<file path="src/rtl/id_ex_stage.sv">
// ID/EX pipeline register for the 32-bit MIPS datapath: write-back bypass,
// load-use bubble insertion, downstream stall/flush handling.
module id_ex_stage #(
  parameter int DATA_W = 32,
  parameter int ADDR_W = 5,
  parameter int CTRL_W = 12
) (
  input  logic              clk,
  input  logic              reset,
  input  logic              id_valid,
  input  logic [DATA_W-1:0] id_pc,
  input  logic [ADDR_W-1:0] id_rs,
  input  logic [ADDR_W-1:0] id_rt,
  input  logic [ADDR_W-1:0] id_rd,
  input  logic [DATA_W-1:0] id_imm,
  input  logic [CTRL_W-1:0] id_ctrl,
  input  logic [DATA_W-1:0] rf_rdata1,
  input  logic [DATA_W-1:0] rf_rdata2,
  input  logic              wb_we,
  input  logic [ADDR_W-1:0] wb_waddr,
  input  logic [DATA_W-1:0] wb_wdata,
  input  logic              ex_stall,
  input  logic              flush,
  output logic              id_stall,
  output logic              ex_valid,
  output logic [DATA_W-1:0] ex_pc,
  output logic [DATA_W-1:0] ex_imm,
  output logic [ADDR_W-1:0] ex_rs,
  output logic [ADDR_W-1:0] ex_rt,
  output logic [ADDR_W-1:0] ex_rd,
  output logic [CTRL_W-1:0] ex_ctrl,
  output logic [DATA_W-1:0] ex_opa,
  output logic [DATA_W-1:0] ex_opb,
  output logic [15:0]       bubble_cnt
);

  typedef enum logic [1:0] {
    ACT_CAPTURE,
    ACT_BUBBLE,
    ACT_HOLD,
    ACT_FLUSH
  } act_t;

  logic              r_valid;
  logic [DATA_W-1:0] r_pc;
  logic [DATA_W-1:0] r_imm;
  logic [ADDR_W-1:0] r_rs;
  logic [ADDR_W-1:0] r_rt;
  logic [ADDR_W-1:0] r_rd;
  logic [CTRL_W-1:0] r_ctrl;
  logic [DATA_W-1:0] r_opa;
  logic [DATA_W-1:0] r_opb;
  logic [15:0]       r_bcnt;

  logic w_load_use;
  logic w_wb_hit_rs;
  logic w_wb_hit_rt;
  act_t w_act;

  // Register file writes on the same edge we sample, so its read is stale.
  function automatic logic [DATA_W-1:0] byp(input logic [ADDR_W-1:0] addr,
                                            input logic [DATA_W-1:0] rf);
    if (wb_we && (addr != '0) && (addr == wb_waddr))
      return wb_wdata;
    return rf;
  endfunction

  assign w_load_use = r_valid & r_ctrl[0] & id_valid & (r_rd != '0) &
                      ((r_rd == id_rs) | (r_rd == id_rt));

  assign w_wb_hit_rs = wb_we & (wb_waddr != '0) & (wb_waddr == r_rs);
  assign w_wb_hit_rt = wb_we & (wb_waddr != '0) & (wb_waddr == r_rt);

  always_comb begin
    w_act = ACT_CAPTURE;
    if (flush)
      w_act = ACT_FLUSH;
    else if (ex_stall)
      w_act = ACT_HOLD;
    else if (w_load_use)
      w_act = ACT_BUBBLE;
  end

  always_ff @(posedge clk or posedge reset) begin
    if (reset) begin
      r_valid <= 1'b0;
      r_pc    <= '0;
      r_imm   <= '0;
      r_rs    <= '0;
      r_rt    <= '0;
      r_rd    <= '0;
      r_ctrl  <= '0;
      r_opa   <= '0;
      r_opb   <= '0;
      r_bcnt  <= '0;
    end else begin
      case (w_act)
        ACT_FLUSH: begin
          r_valid <= 1'b0;
          r_ctrl  <= '0;
        end
        ACT_HOLD: begin
          // Held operands still track write-back so they do not go stale.
          if (w_wb_hit_rs) r_opa <= wb_wdata;
          if (w_wb_hit_rt) r_opb <= wb_wdata;
        end
        ACT_BUBBLE: begin
          r_valid <= 1'b0;
          r_ctrl  <= '0;
          if (r_bcnt != 16'hFFFF) r_bcnt <= r_bcnt + 16'd1;
        end
        default: begin
          r_valid <= id_valid;
          r_ctrl  <= id_valid ? id_ctrl : '0;
          r_pc    <= id_pc;
          r_imm   <= id_imm;
          r_rs    <= id_rs;
          r_rt    <= id_rt;
          r_rd    <= id_rd;
          r_opa   <= byp(id_rs, rf_rdata1);
          r_opb   <= byp(id_rt, rf_rdata2);
        end
      endcase
    end
  end

  assign id_stall   = w_load_use | ex_stall;
  assign ex_valid   = r_valid;
  assign ex_pc      = r_pc;
  assign ex_imm     = r_imm;
  assign ex_rs      = r_rs;
  assign ex_rt      = r_rt;
  assign ex_rd      = r_rd;
  assign ex_ctrl    = r_ctrl;
  assign ex_opa     = r_opa;
  assign ex_opb     = r_opb;
  assign bubble_cnt = r_bcnt;

endmodule
</file>
<file path="config.mk">
export PLATFORM = ihp-sg13g2
export DESIGN_NAME = id_ex_stage
export DESIGN_NICKNAME = d
export VERILOG_FILES = /design/src/rtl/id_ex_stage.sv
export SDC_FILE = /design/constraint.sdc
export NUM_CORES = 1
export LEC_CHECK = 0
export BUFFER_PORTS_ARGS = -buffer_cell sg13g2_buf_2
export CORE_MARGIN = 18
export CORE_UTILIZATION = 49
export CTS_CLUSTER_DIAMETER = 150
export CTS_CLUSTER_SIZE = 4
export DETAILED_ROUTE_END_ITERATION = 10
export PLACE_DENSITY = 0.81
export SYNTH_ARGS = -nofsm -noshare
export SYNTH_HDL_FRONTEND = slang
export SYNTH_SLANG_ARGS = --single-unit
</file>
<file path="constraint.sdc">
create_clock -name clk -period 4.5 [get_ports clk]
set_clock_uncertainty 0.05 [all_clocks]
set_input_delay 0.225 -clock clk [delete_from_list [all_inputs] [get_ports clk]]
set_output_delay 0.225 -clock clk [all_outputs]
set_load 0.1 [all_outputs]
</file>
After elaboration in Yosys (flattened, before gate mapping) --
Index checks and enable logic that the tools add are counted.
Word-level totals: word-level logic and storage cells 64, memories kept 0, output and inout bits 173, memory bits (writable) 0, bits in latches 0, input bits 198, register bits after elaboration 172, memory bits (read-only) 0
Cells by class: div/mod/pow operators 0, shift-type cells 0, equal/unequal tests 12, reduce and logical (&&, ||, !) cells 13, add/sub/neg operators 1, bitwise gates (word level) 10, muxes and demuxes 18, multipliers 0, order comparisons 0
Operators with widths (number):
- $mux W32 | 6
- $pmux W32 S2 | 2
- $eq A5 B5 Y1 | 6
- $pmux W12 S2 | 1
- $reduce_bool A5 Y1 | 4
- $add A16 B1 Y16 const B | 1
- $ne A16 B16 Y1 const B | 1
- $mux W12 | 1
- $and A1 B1 Y1 | 7
- $reduce_and A2 Y1 | 3
- $mux W1 | 5
- $eq A2 B2 Y1 const B | 2
- $logic_and A1 B1 Y1 | 4
- $mux W2 | 2
- $ne A2 B2 Y1 const B | 2
- $reduce_or A3 Y1 | 1
- $eq A2 B1 Y1 const B | 1
- $or A1 B1 Y1 | 2
- $pmux W1 S2 | 1
- $reduce_or A2 Y1 | 1
- $not A1 Y1 | 1

Logic depth before layout (Yosys ltp) --
Gate-level depths: netlist of run 1.
depth after elaboration 12, mapped depth 9, gate-level depth less buffers 6

Least setup slack after synthesis of run 1 --
Ideal clock, no wire load.
path kind register to output, from register r_rd[1], in the netlist ex_rd[1], to output port id_stall, path buffers 1, data arrival time 1.603 ns, slack 2.622 ns, stages on the path, launching flop included 7, required time 4.225 ns, cell sequence dfrbpq_1 -> xor2_1 -> nor3_2 -> a22oi_1 -> or2_1 -> buf_4 -> nand2b_1
On the way: word-level cells in the longest chain between the ends 4, elaborated cells on any way between the ends 7, classes of those cells 2 x eq/ne; 4 x bitwise; 1 x reduce/logical
Ends and longest elaborated chain:
- from (decl) | line 49 | logic [ADDR_W-1:0] r_rd;
- from (signal assigned) | line 119 | r_rd <= id_rd;
- $eq A5 B5 Y1 / $reduce_bool A5 Y1 (equally long branches) | line 69, 68
- $or A1 B1 Y1 / $and A1 B1 Y1 (equally long branches) | line 69, 68
- $and A1 B1 Y1 * | line 68 | assign w_load_use = r_valid & r_ctrl[0] & id_valid & (r_rd != '0) &
- $or A1 B1 Y1 * | line 127 | assign id_stall = w_load_use | ex_stall;
- to (decl) | line 24 | output logic id_stall,
Every way passes the cells marked *; elsewhere a longest branch is shown, timed or not.

Worst setup path in the final report of run 1 --
from register r_rd[2], in the netlist ex_rd[2], to register r_pc[20], in the netlist ex_pc[20]
On the way: word-level cells in the longest chain between the ends 8, elaborated cells on any way between the ends 13, classes of those cells 5 x eq/ne; 3 x mux; 3 x bitwise; 2 x reduce/logical
Ends and longest elaborated chain:
- $eq A5 B5 Y1 / $reduce_bool A5 Y1 (equally long branches) | line 69, 68
- $or A1 B1 Y1 / $and A1 B1 Y1 (equally long branches) | line 69, 68
- $and A1 B1 Y1 * | line 68
- $mux W1 * | line 80 | else if (w_load_use)
- $mux W2 * | line 78 | else if (ex_stall)
- $mux W2 * | line 76 | if (flush)
- $eq A2 B1 Y1 / $eq A2 B2 Y1 (equally long branches) | line 97 | case (w_act)
- $reduce_or A3 Y1 (no source line) *
- to (signal assigned) | line 115 | r_pc <= id_pc;
- to (decl) | line 45 | logic [DATA_W-1:0] r_pc;
Marks and branches as above. A chain may end at the register's enable or synchronous reset.

==> results of run 1 <==
-- registers in the layout (all words and copies together) (netlist names) --
name        cells
ex_opb         32
ex_opa         32
ex_rs           5
ex_valid        1
ex_pc          32
bubble_cnt     16
ex_ctrl        12
ex_rd           5
ex_rt           5
ex_imm         32
-- stage by stage --
stage                     power (mW)  setup WS (ps)  hold slack [ps]  utilization  instance area, µm²
final                           5.26           2230             23.3        0.701               20500
after global routing            5.39           2090            0.864        0.701               20500
after detailed placement        3.65           2340              240        0.602               17600
after CTS                       5.25           2330             3.02        0.700               20500
after global placement          3.65           2390              234        0.602               17600
after floorplan                 3.38           1090              299            -               14600
-- layout by cell type (no fill, tap or decap) --
master	synthesis	routed
inv_1	4	16
buf_2	6	370
nor3_2	2	2
buf_8	10	33
dfrbpq_1	172	172
nor3_1	6	6
and3_1	4	4
nand3_1	8	8
a21o_1	15	15
mux2_2	3	3
nor2_1	4	4
nand2_1	11	11
nor4_1	4	4
dlygate4sd3_1	0	80
and4_1	1	1
buf_1	1	59
nor4_2	3	3
nor2_2	1	1
xor2_1	21	21
mux2_1	205	205
nor2b_1	3	3
buf_16	6	16
a22oi_1	3	3
nand2b_2	1	1
nand4_1	7	7
or2_1	2	2
a21oi_1	1	1
and2_1	15	15
xnor2_1	19	19
a21oi_2	2	2
nand2b_1	2	2
o21ai_1	1	1
-- layer usage --
layer / vias up / part of all wire / GRT usage
Metal1: 3159 / - / -
Metal2: 3082 / 0.51 / 0.288
Metal3: 129 / 0.46 / 0.189
Metal4: 2 / 0.027 / 0.00133
Metal5: - / 0.0019 / 0
-- cell families after synthesis --
| family | synth area share |
|---|---|
| mux | 0.260 |
| buf+inv | 0.0516 |
| simple gates | 0.0511 |
| compound gates | 0.0186 |
| flops | 0.579 |
| xor+xnor | 0.0399 |
-- worst paths after layout --
path / start / end / slack, ps / cells past startpoint
setup / recovery: ex_rd[2]$_DFFE_PP0N_ / ex_pc[20]$_DFFE_PP0N_ / 2230 / 8
hold / removal: id_pc[28] / ex_pc[28]$_DFFE_PP0N_ / 20 / 2
setup reg to reg: ex_rd[2]$_DFFE_PP0N_ / ex_pc[20]$_DFFE_PP0N_ / 2230 / 8
hold reg to reg: bubble_cnt[11]$_DFFE_PP0P_ / bubble_cnt[11]$_DFFE_PP0P_ / 240 / 1
max in group asynchronous: reset / bubble_cnt[11]$_DFFE_PP0P_ / 2960 / 7
min in group asynchronous: reset / ex_pc[19]$_DFFE_PP0N_ / 150 / 2
-- power by group --
part,total (mW),switching (mW),internal [mW]
clock network,1.56,0.501,1.06
registers,2.39,0.0872,2.30
logic,1.31,0.945,0.361
total,5.26,1.53,3.73
-- cell type report --
type / instances / area share
clock buffers: 49 / 0.0734
clock inverters: 12 / 0.00319
inverters: 4 / 0.00106
multi-input cells: 344 / 0.262
flip-flops and latches: 172 / 0.411
repair buffers: 509 / 0.249
==> results.toml, run 1 <==
[synthesis]
ys_warn_count = 1
synth_fp_nets = 752
synth_area_um2 = 14600
synth_top_area_share = 0.579
synthTopCellsByCount = "205 x mux2_1, 172 x dfrbpq_1, 21 x xor2_1"
synthCells = 554
ys_types = 32
synth_ff_type = "dfrbpq_1"
synth_most_common_cell = "mux2_1"
synth_top_area_cell = "dfrbpq_1"
yosysSeqAreaShare = 0.579
synth_area_per_cell_um2 = 26.3
ys_ff_latch = 172
synthTopCellsByArea = "dfrbpq_1 58%, mux2_1 26%, xor2_1 2.1%"

[cells_and_area]
multi_input_area_um2 = 5370
drive_gt1_frac = 0.395
synthToLayoutAreaGrowth_pct = 40.8
layoutNonFillerInstCount = 1090
seqCellArea_um2 = 8430
fill_cells = 1177
nets = 1278
diodes = 0

[route]
finalWirelength_mm = 39.3
metal4_length_mm = 1.06
drt_iter0_drc = 280
postRouteAntennaNets = 0
remaining_drc_errors = 0
dr.pass1.iters = 4
metal2Wirelength_mm = 20.0
wl_metal3_mm = 18.2
wl_per_cell_um = 36.1
viasPerCell = 5.85
dr_total_vias = 6372

[floorplan]
fp.dieW_um = 208
dieArea_um2 = 43400
floorplan.initialDensity = 0.498
nWellTaps = 0
io-pin-count = 371
core_um2 = 29200
rows = 45
chipHeight_um = 208

[global_route]
antenna_found_initial = 0
grt_pass1_vias = 6852
grt_usage = 0.117
gr-total-overflow = 0
grt_pass1_wl_mm = 55.6
grt_start_max_net_pins = 17

[setup_path]
critPathKind = "flip-flop to flip-flop"
crit_path_start_kind = "flip-flop"
path_max_fanout = 8
endpoint_kind = "flip-flop"
crit_slowest_cell = "o21ai_1"
path_cells = "nor4_2 > nand2b_2 > nand4_1 > o21ai_1 > buf_1 > buf_1 > buf_1 > mux2_1"
max_stage_delay_ps = 410
critical_path_required_ps = 4700
arrival_ps = 2470
cp_num_buf_inv = 3
cpMostUsedCell = "buf_1"
crit_family = "buffers and inverters"

[timing]
drv_fanout = 1
period_needed_ps = 2270
fmax_mhz = 440
hold_violations = 0
min_period_over_period = 0.505
rsz0062_at_grt = "false"
relSlewSlack = 0.848
fin_setup_tns_ps = 0
worstMarginPinSlew_ps = 382
final_max_slew_viol_count = 0
setup_viol = 0

[clock_tree]
cts_tree = "built"
cts_max_path_buffers = 3
ctsHtreeMaxLevel = 5
numCtsBuffers = 49
postCtsSetupRepairBufs = 0
clk_pin_slew_ps = 30
ctsHoldBuffers = 79
clockRootBuffer = "buf_8"
cts_sinks = 172
cts_resized = 0
clk_latency_ps = 370

[status]
violations = "fanout limit"
status = "complete, but fails checks"

[pwr]
power.leakage_nw = 758
powerDensity_nw_per_um2 = 257
peakVddDrop_mv = 3.51

[worst_hold_path]
hold_path.class = "input port to flip-flop"

[placement]
gp_congestion = 0.624
dp.cells = 949
portBuffers = 370
dp_hpwl_mm = 28.8

[run]
maxCapViolCount = 0
(Power assumes the default switching activity.)
==> run 2: changes to the inputs <==
--- a/config.mk
+++ b/config.mk
@@ -5,13 +5,14 @@
 export SDC_FILE = /design/constraint.sdc
 export NUM_CORES = 1
 export LEC_CHECK = 0
+export ABC_AREA = 1
 export BUFFER_PORTS_ARGS = -buffer_cell sg13g2_buf_2
 export CORE_MARGIN = 18
-export CORE_UTILIZATION = 49
+export CORE_UTILIZATION = 50
 export CTS_CLUSTER_DIAMETER = 150
 export CTS_CLUSTER_SIZE = 4
 export DETAILED_ROUTE_END_ITERATION = 10
-export PLACE_DENSITY = 0.81
+export PLACE_DENSITY = 0.82
 export SYNTH_ARGS = -nofsm -noshare
 export SYNTH_HDL_FRONTEND = slang
 export SYNTH_SLANG_ARGS = --single-unit
==> constraint.sdc (replaced) <==
create_clock -name clk -period 2.15 [get_ports clk]
set_clock_uncertainty 0.05 [all_clocks]
set_input_delay 0.1075 -clock clk [delete_from_list [all_inputs] [get_ports clk]]
set_output_delay 0.1075 -clock clk [all_outputs]
set_load 0.1 [all_outputs]
==> run 2 against run 1 <==
Net effect: the flow finishes with violations (fanout limit, setup timing); sequential share of layout area shrank 5.5 points; first-iteration DRC count grew to 3.6 times the previous value; combinational power grew 120%; final cell count grew 42%; design area grew 15%; sequential power grew 110%; register-to-register slack lost 2000 ps; critical path type is now input port to flip-flop; highest routed layer unchanged.
==> results.toml, run 2 <==
[synthesis]
synth_area_um2 = 14700
synth_most_common_cell = "nand2_1"
yosysSeqAreaShare = 0.573
ys_warn_count = 1
synth_ff_type = "dfrbpq_1"
ys_types = 25
synthCells = 845
synth_fp_nets = 1043
synth_top_area_share = 0.573
synth_top_area_cell = "dfrbpq_1"
synthTopCellsByCount = "207 x nand2_1, 172 x dfrbpq_1, 72 x mux2_1"
synthTopCellsByArea = "dfrbpq_1 57%, nand2_1 10%, mux2_1 8.9%"
ys_ff_latch = 172
synth_area_per_cell_um2 = 17.4

[placement]
dp_hpwl_mm = 32.0
gp_congestion = 0.641
portBuffers = 370
place_area_um2 = 18400
place_ws_ps = 339

[pwr]
powerDensity_nw_per_um2 = 475
power.leakage_nw = 634
peakVddDrop_mv = 6.94

[clock_tree]
cts_max_path_buffers = 3
clockRootBuffer = "buf_8"
ctsHtreeMaxLevel = 5
cts_tree = "built"
cts_sinks = 172
clk_pin_slew_ps = 30
numCtsBuffers = 49
clk_latency_ps = 370

[route]
dr.pass1.iters = 5
dr_total_vias = 10052
finalWirelength_mm = 57.9
postRouteAntennaNets = 0
wl_per_cell_um = 37.4
viasPerCell = 6.49
drt_iter0_drc = 1009
remaining_drc_errors = 0

[setup_path]
path_max_fanout = 7
arrival_ps = 2360
critical_path_required_ps = 2340
endpoint_kind = "flip-flop"
crit_path_start_kind = "input port"
critPathKind = "input port to flip-flop"

[cells_and_area]
fin_area_um2 = 23600
final_common_cell = "buf_2"
nets = 1736
diodes = 0
final_cell_mix = "381 x buf_2, 219 x dlygate4sd3_1, 206 x nand2_1, 172 x dfrbpq_1, 89 x buf_1"
seqCellArea_um2 = 8430
drive_gt1_frac = 0.290
fill_cells = 820
multi_input_area_um2 = 5610
synthToLayoutAreaGrowth_pct = 60.8
postLayoutCoreUtil = 0.813

[timing]
fmax_mhz = 459
relSlewSlack = 0.889
period_needed_ps = 2180
hold_violations = 0
drv_fanout = 1
worstMarginPinSlew_ps = 279
setup_viol = 1
rsz0062_at_grt = "true"
final_max_slew_viol_count = 0
setup_ws_ps = -26.3
holdWs_ps = 96.3
min_period_over_period = 1.01

[global_route]
antenna_found_initial = 0
grt_usage = 0.174
grt_pass1_wl_mm = 81.5
grt_start_max_net_pins = 17
gr-total-overflow = 0
grt_pass1_vias = 9727

[status]
violations = "fanout limit, setup timing"
status = "complete, but fails checks"

[floorplan]
rows = 45
io-pin-count = 371
chipHeight_um = 207
dieArea_um2 = 43000
floorplan.initialDensity = 0.506
fp.dieW_um = 207
nWellTaps = 0
core_um2 = 29100

[worst_hold_path]
hold_path.class = "input port to flip-flop"

[run]
maxCapViolCount = 0
## run 2: cell count changes in the layout (fill, tap and decap cells not counted), sizes merged, moves of 44 or more
cell and change:
nand2 +199, dlygate4sd3 +139, mux2 -136, nor2 +49
o21ai +47, buf +46, inv +44, nand3 +44
## run 2: logic make-up after synthesis
kind of cell    synth area share
mux                       0.0889
xor+xnor                  0.0247
flops                      0.573
buf+inv                   0.0460
compound gates            0.0614
simple gates               0.206
## run 2: worst max-delay path, cell delays in order
cell and delay (ps):
dlygate4sd3_1 370, buf_2 110, inv_1 70, nand4_1 70, a21oi_1 90, nor3_1 130, nand4_1 190, buf_4 130
nand2_1 110, buf_4 170, buf_1 140, nand2_1 70, nand2_1 60, dlygate4sd3_1 400, nand2_1 70, nand2_1 90
## run 2: area by class of cell
cell class | count | share of cell area
Sequential cell | 172 | 0.357
Timing Repair Buffer | 694 | 0.328
Multi-Input combinational cell | 573 | 0.237
Clock buffer | 49 | 0.0637
Inverter | 48 | 0.0113
Clock inverter | 12 | 0.00276
## run 2: stage by stage
step	instances	TNS, ps	power (mW)
after floorplan	845	0	6.74
after global placement	1267	0	7.34
after detailed placement	1267	0	7.38
after CTS	1547	0	10.9
after global routing	1548	-171	11.4
final	1548	-26.3	11.2
## run 2: timing repair
| action | in CTS | in global routing |
|---|---|---|
| setup buffers | 0 | 1 |
| gates resized for setup | 0 | 13 |
| hold buffers | 219 | 0 |
| endpoints found under the setup margin | 0 | 41 |
| hold endpoints to repair | 160 | 0 |
## run 2: path summary, 6_finish.rpt
kind                                              to                  start  cells past startpoint  slack, ps
min in group asynchronous     ex_opb[15]$_DFFE_PP0P_                  reset                      3        380
setup reg to reg              ex_ctrl[8]$_DFFE_PP0N_   ex_rd[0]$_DFFE_PP0N_                     11        210
hold / removal                ex_opa[19]$_DFFE_PP0P_               ex_stall                      4        100
setup / recovery              ex_opb[24]$_DFFE_PP0P_               id_rt[4]                     16        -30
hold reg to reg                ex_opb[4]$_DFFE_PP0P_  ex_opb[4]$_DFFE_PP0P_                      2        250
max in group asynchronous  bubble_cnt[7]$_DFFE_PP0P_                  reset                      6        910
## run 2: metal layers
metal   vias up  share of wire  track usage  routed length [µm]
Metal1     4302              -            -                   -
Metal2     4845           0.49        0.465               28600
Metal3      897           0.38        0.229               22200
Metal5        -        0.00038            0                  22
Metal4        8           0.12       0.0313                7040
## run 2: where the power goes
| part | internal, mW | switching, mW |
|---|---|---|
| Combinational | 0.824 | 2.03 |
| Sequential | 4.76 | 0.197 |
| Clock | 2.23 | 1.19 |
==> run 3: changes to the inputs <==
--- a/config.mk
+++ b/config.mk
@@ -8,11 +8,11 @@
 export ABC_AREA = 1
 export BUFFER_PORTS_ARGS = -buffer_cell sg13g2_buf_2
 export CORE_MARGIN = 18
-export CORE_UTILIZATION = 50
+export CORE_UTILIZATION = 32
 export CTS_CLUSTER_DIAMETER = 150
 export CTS_CLUSTER_SIZE = 4
 export DETAILED_ROUTE_END_ITERATION = 10
-export PLACE_DENSITY = 0.82
+export PLACE_DENSITY = 0.56
 export SYNTH_ARGS = -nofsm -noshare
 export SYNTH_HDL_FRONTEND = slang
 export SYNTH_SLANG_ARGS = --single-unit
==> constraint.sdc (replaced) <==
create_clock -name clk -period 2.8 [get_ports clk]
set_clock_uncertainty 0.05 [all_clocks]
set_input_delay 0.14 -clock clk [delete_from_list [all_inputs] [get_ports clk]]
set_output_delay 0.14 -clock clk [all_outputs]
set_load 0.1 [all_outputs]
==> run 3 against run 2 <==
Net effect: the flow finishes with violations (fanout limit); first-iteration DRC count decreased by 67%; combinational power decreased by 27%; via count decreased by 18%; critical path type unchanged; largest power group unchanged.
==> results.toml, run 3 (synthesis gave the netlist of run 2 again) <==
[route]
dr_total_vias = 8238
finalWirelength_mm = 44.8
metal2Wirelength_mm = 23.1
postRouteAntennaNets = 0
viasPerCell = 5.37
dr.pass1.iters = 4
drt_iter0_drc = 333
metal4_length_um = 716
wl_per_cell_um = 29.2
wl_metal3_mm = 21.0
remaining_drc_errors = 0

[timing]
setup_ws_ps = 616
period_needed_ps = 2180
hold_violations = 0
fmax_mhz = 458
setup_viol = 0
min_period_over_period = 0.780
final_max_slew_viol_count = 0
worstMarginPinSlew_ps = 298
rsz0062_at_grt = "false"
drv_fanout = 1
fin_setup_tns_ps = 0
relSlewSlack = 0.881

[clock_tree]
postCtsSetupRepairBufs = 0
numCtsBuffers = 49
cts_tree = "built"
ctsHtreeMaxLevel = 5
clk_latency_ps = 370
cts_resized = 0
ctsHoldBuffers = 216
clk_pin_slew_ps = 30
clockRootBuffer = "buf_8"
cts_sinks = 172
cts_max_path_buffers = 3

[floorplan]
floorplan.initialDensity = 0.325
chipHeight_um = 250
fp.dieW_um = 250
core_um2 = 45200
io-pin-count = 371
rows = 56
dieArea_um2 = 62700
nWellTaps = 0

[status]
status = "complete, but fails checks"
violations = "fanout limit"

[cells_and_area]
multi_input_area_um2 = 5590
final_cell_mix = "374 x buf_2, 216 x dlygate4sd3_1, 207 x nand2_1, 172 x dfrbpq_1, 90 x buf_1"
postLayoutCoreUtil = 0.518
drive_gt1_frac = 0.283
layoutNonFillerInstCount = 1534
final_common_cell = "buf_2"
synthToLayoutAreaGrowth_pct = 59.4
nets = 1722
seqCellArea_um2 = 8430
fill_cells = 2493
diodes = 0

[global_route]
grt_start_max_net_pins = 17
gr-total-overflow = 0
grt_pass1_vias = 8988
antenna_found_initial = 0
grt_usage = 0.0934
grt_pass1_wl_mm = 66.6

[run]
maxCapViolCount = 0

[setup_path]
rr_endpoint = "ex_pc[6]$_DFFE_PP0N_"
path_max_fanout = 8
reg2reg_depth = 9
r2r_start = "ex_rd[4]$_DFFE_PP0N_"
critical_path_required_ps = 3000
r2r_setup_slack_ps = 960
crit_path_start = "id_rt[1]"
endpoint_kind = "flip-flop"
endpoint = "ex_opb[26]$_DFFE_PP0P_"
crit_path_start_kind = "input port"
critPathKind = "input port to flip-flop"
arrival_ps = 2380

[worst_hold_path]
hold_path.class = "input port to flip-flop"

[pwr]
total_power_mw = 8.41
power.leakage_nw = 1570
peakVddDrop_mv = 6.38
powerDensity_nw_per_um2 = 359

[placement]
gp_congestion = 0.595
portBuffers = 370
place_ws_ps = 948
dp.cells = 1257
dp_hpwl_mm = 33.6
==> run 3: cell count changes in the layout (fill, tap and decap cells not counted) <==
cell,previous run,this run
nor2_1,51,52
buf_4,4,0
buf_1,89,90
buf_8,34,33
buf_2,381,374
nand2_1,206,207
nor2_2,3,2
nand2_2,4,3
a21oi_2,1,0
a21oi_1,45,46
dlygate4sd3_1,219,216
==> run 3: cell type report <==
cell class	count	area share
Inverter	48	0.0114
Multi-Input combinational cell	573	0.239
Clock buffer	49	0.0642
Sequential cell	172	0.360
Timing Repair Buffer	680	0.323
Clock inverter	12	0.00279
==> run 3: per-layer routing <==
layer,global-route usage,up-vias,share of wire
Metal1,-,4280,-
Metal2,0.224,3834,0.51
Metal3,0.155,124,0.47
Metal4,0.000974,0,0.016
Metal5,0,-,0
==> run 3: through the flow <==
| step | hold slack (ps) | instance area, µm² |
|---|---|---|
| after CTS | 42.0 | 23400 |
| after global placement | 232 | 18300 |
| after detailed placement | 235 | 18300 |
| after floorplan | 189 | 14700 |
| after global routing | 53.7 | 23400 |
| final | 53.3 | 23400 |
==> run 3: how the worst min path moves through the flow <==
stage                           start                    endpoint  slack, ps  depth (start not counted)
4_1_cts                         flush        ex_valid$_DFFE_PP0N_         40                          4
3_5_place_dp   ex_opb[16]$_DFFE_PP0P_      ex_opb[16]$_DFFE_PP0P_        240                          2
2_1_floorplan              id_ctrl[0]      ex_ctrl[0]$_DFFE_PP0N_        190                          2
5_1_grt                         flush  bubble_cnt[10]$_DFFE_PP0P_         50                          5
6_report                        flush  bubble_cnt[10]$_DFFE_PP0P_         50                          5
3_3_place_gp   ex_opb[19]$_DFFE_PP0P_      ex_opb[19]$_DFFE_PP0P_        230                          2
==> run 3: power breakdown <==
group          total (mW)  internal, mW  switching (mW)
combinational        2.09         0.626            1.46
clock                2.55          1.71           0.838
sequential           3.77          3.65           0.121
==> run 3: worst max-delay path, cell delays in order <==
cell           delay, ps
dlygate4sd3_1        380
buf_2                100
inv_1                 80
nand4_1              120
a21oi_1               90
nor3_1                50
nand4_1               70
buf_1                180
buf_1                170
buf_1                180
buf_1                190
nand3_1              110
nand2_1               60
dlygate4sd3_1        380
nand2_1               60
nand2_1               50
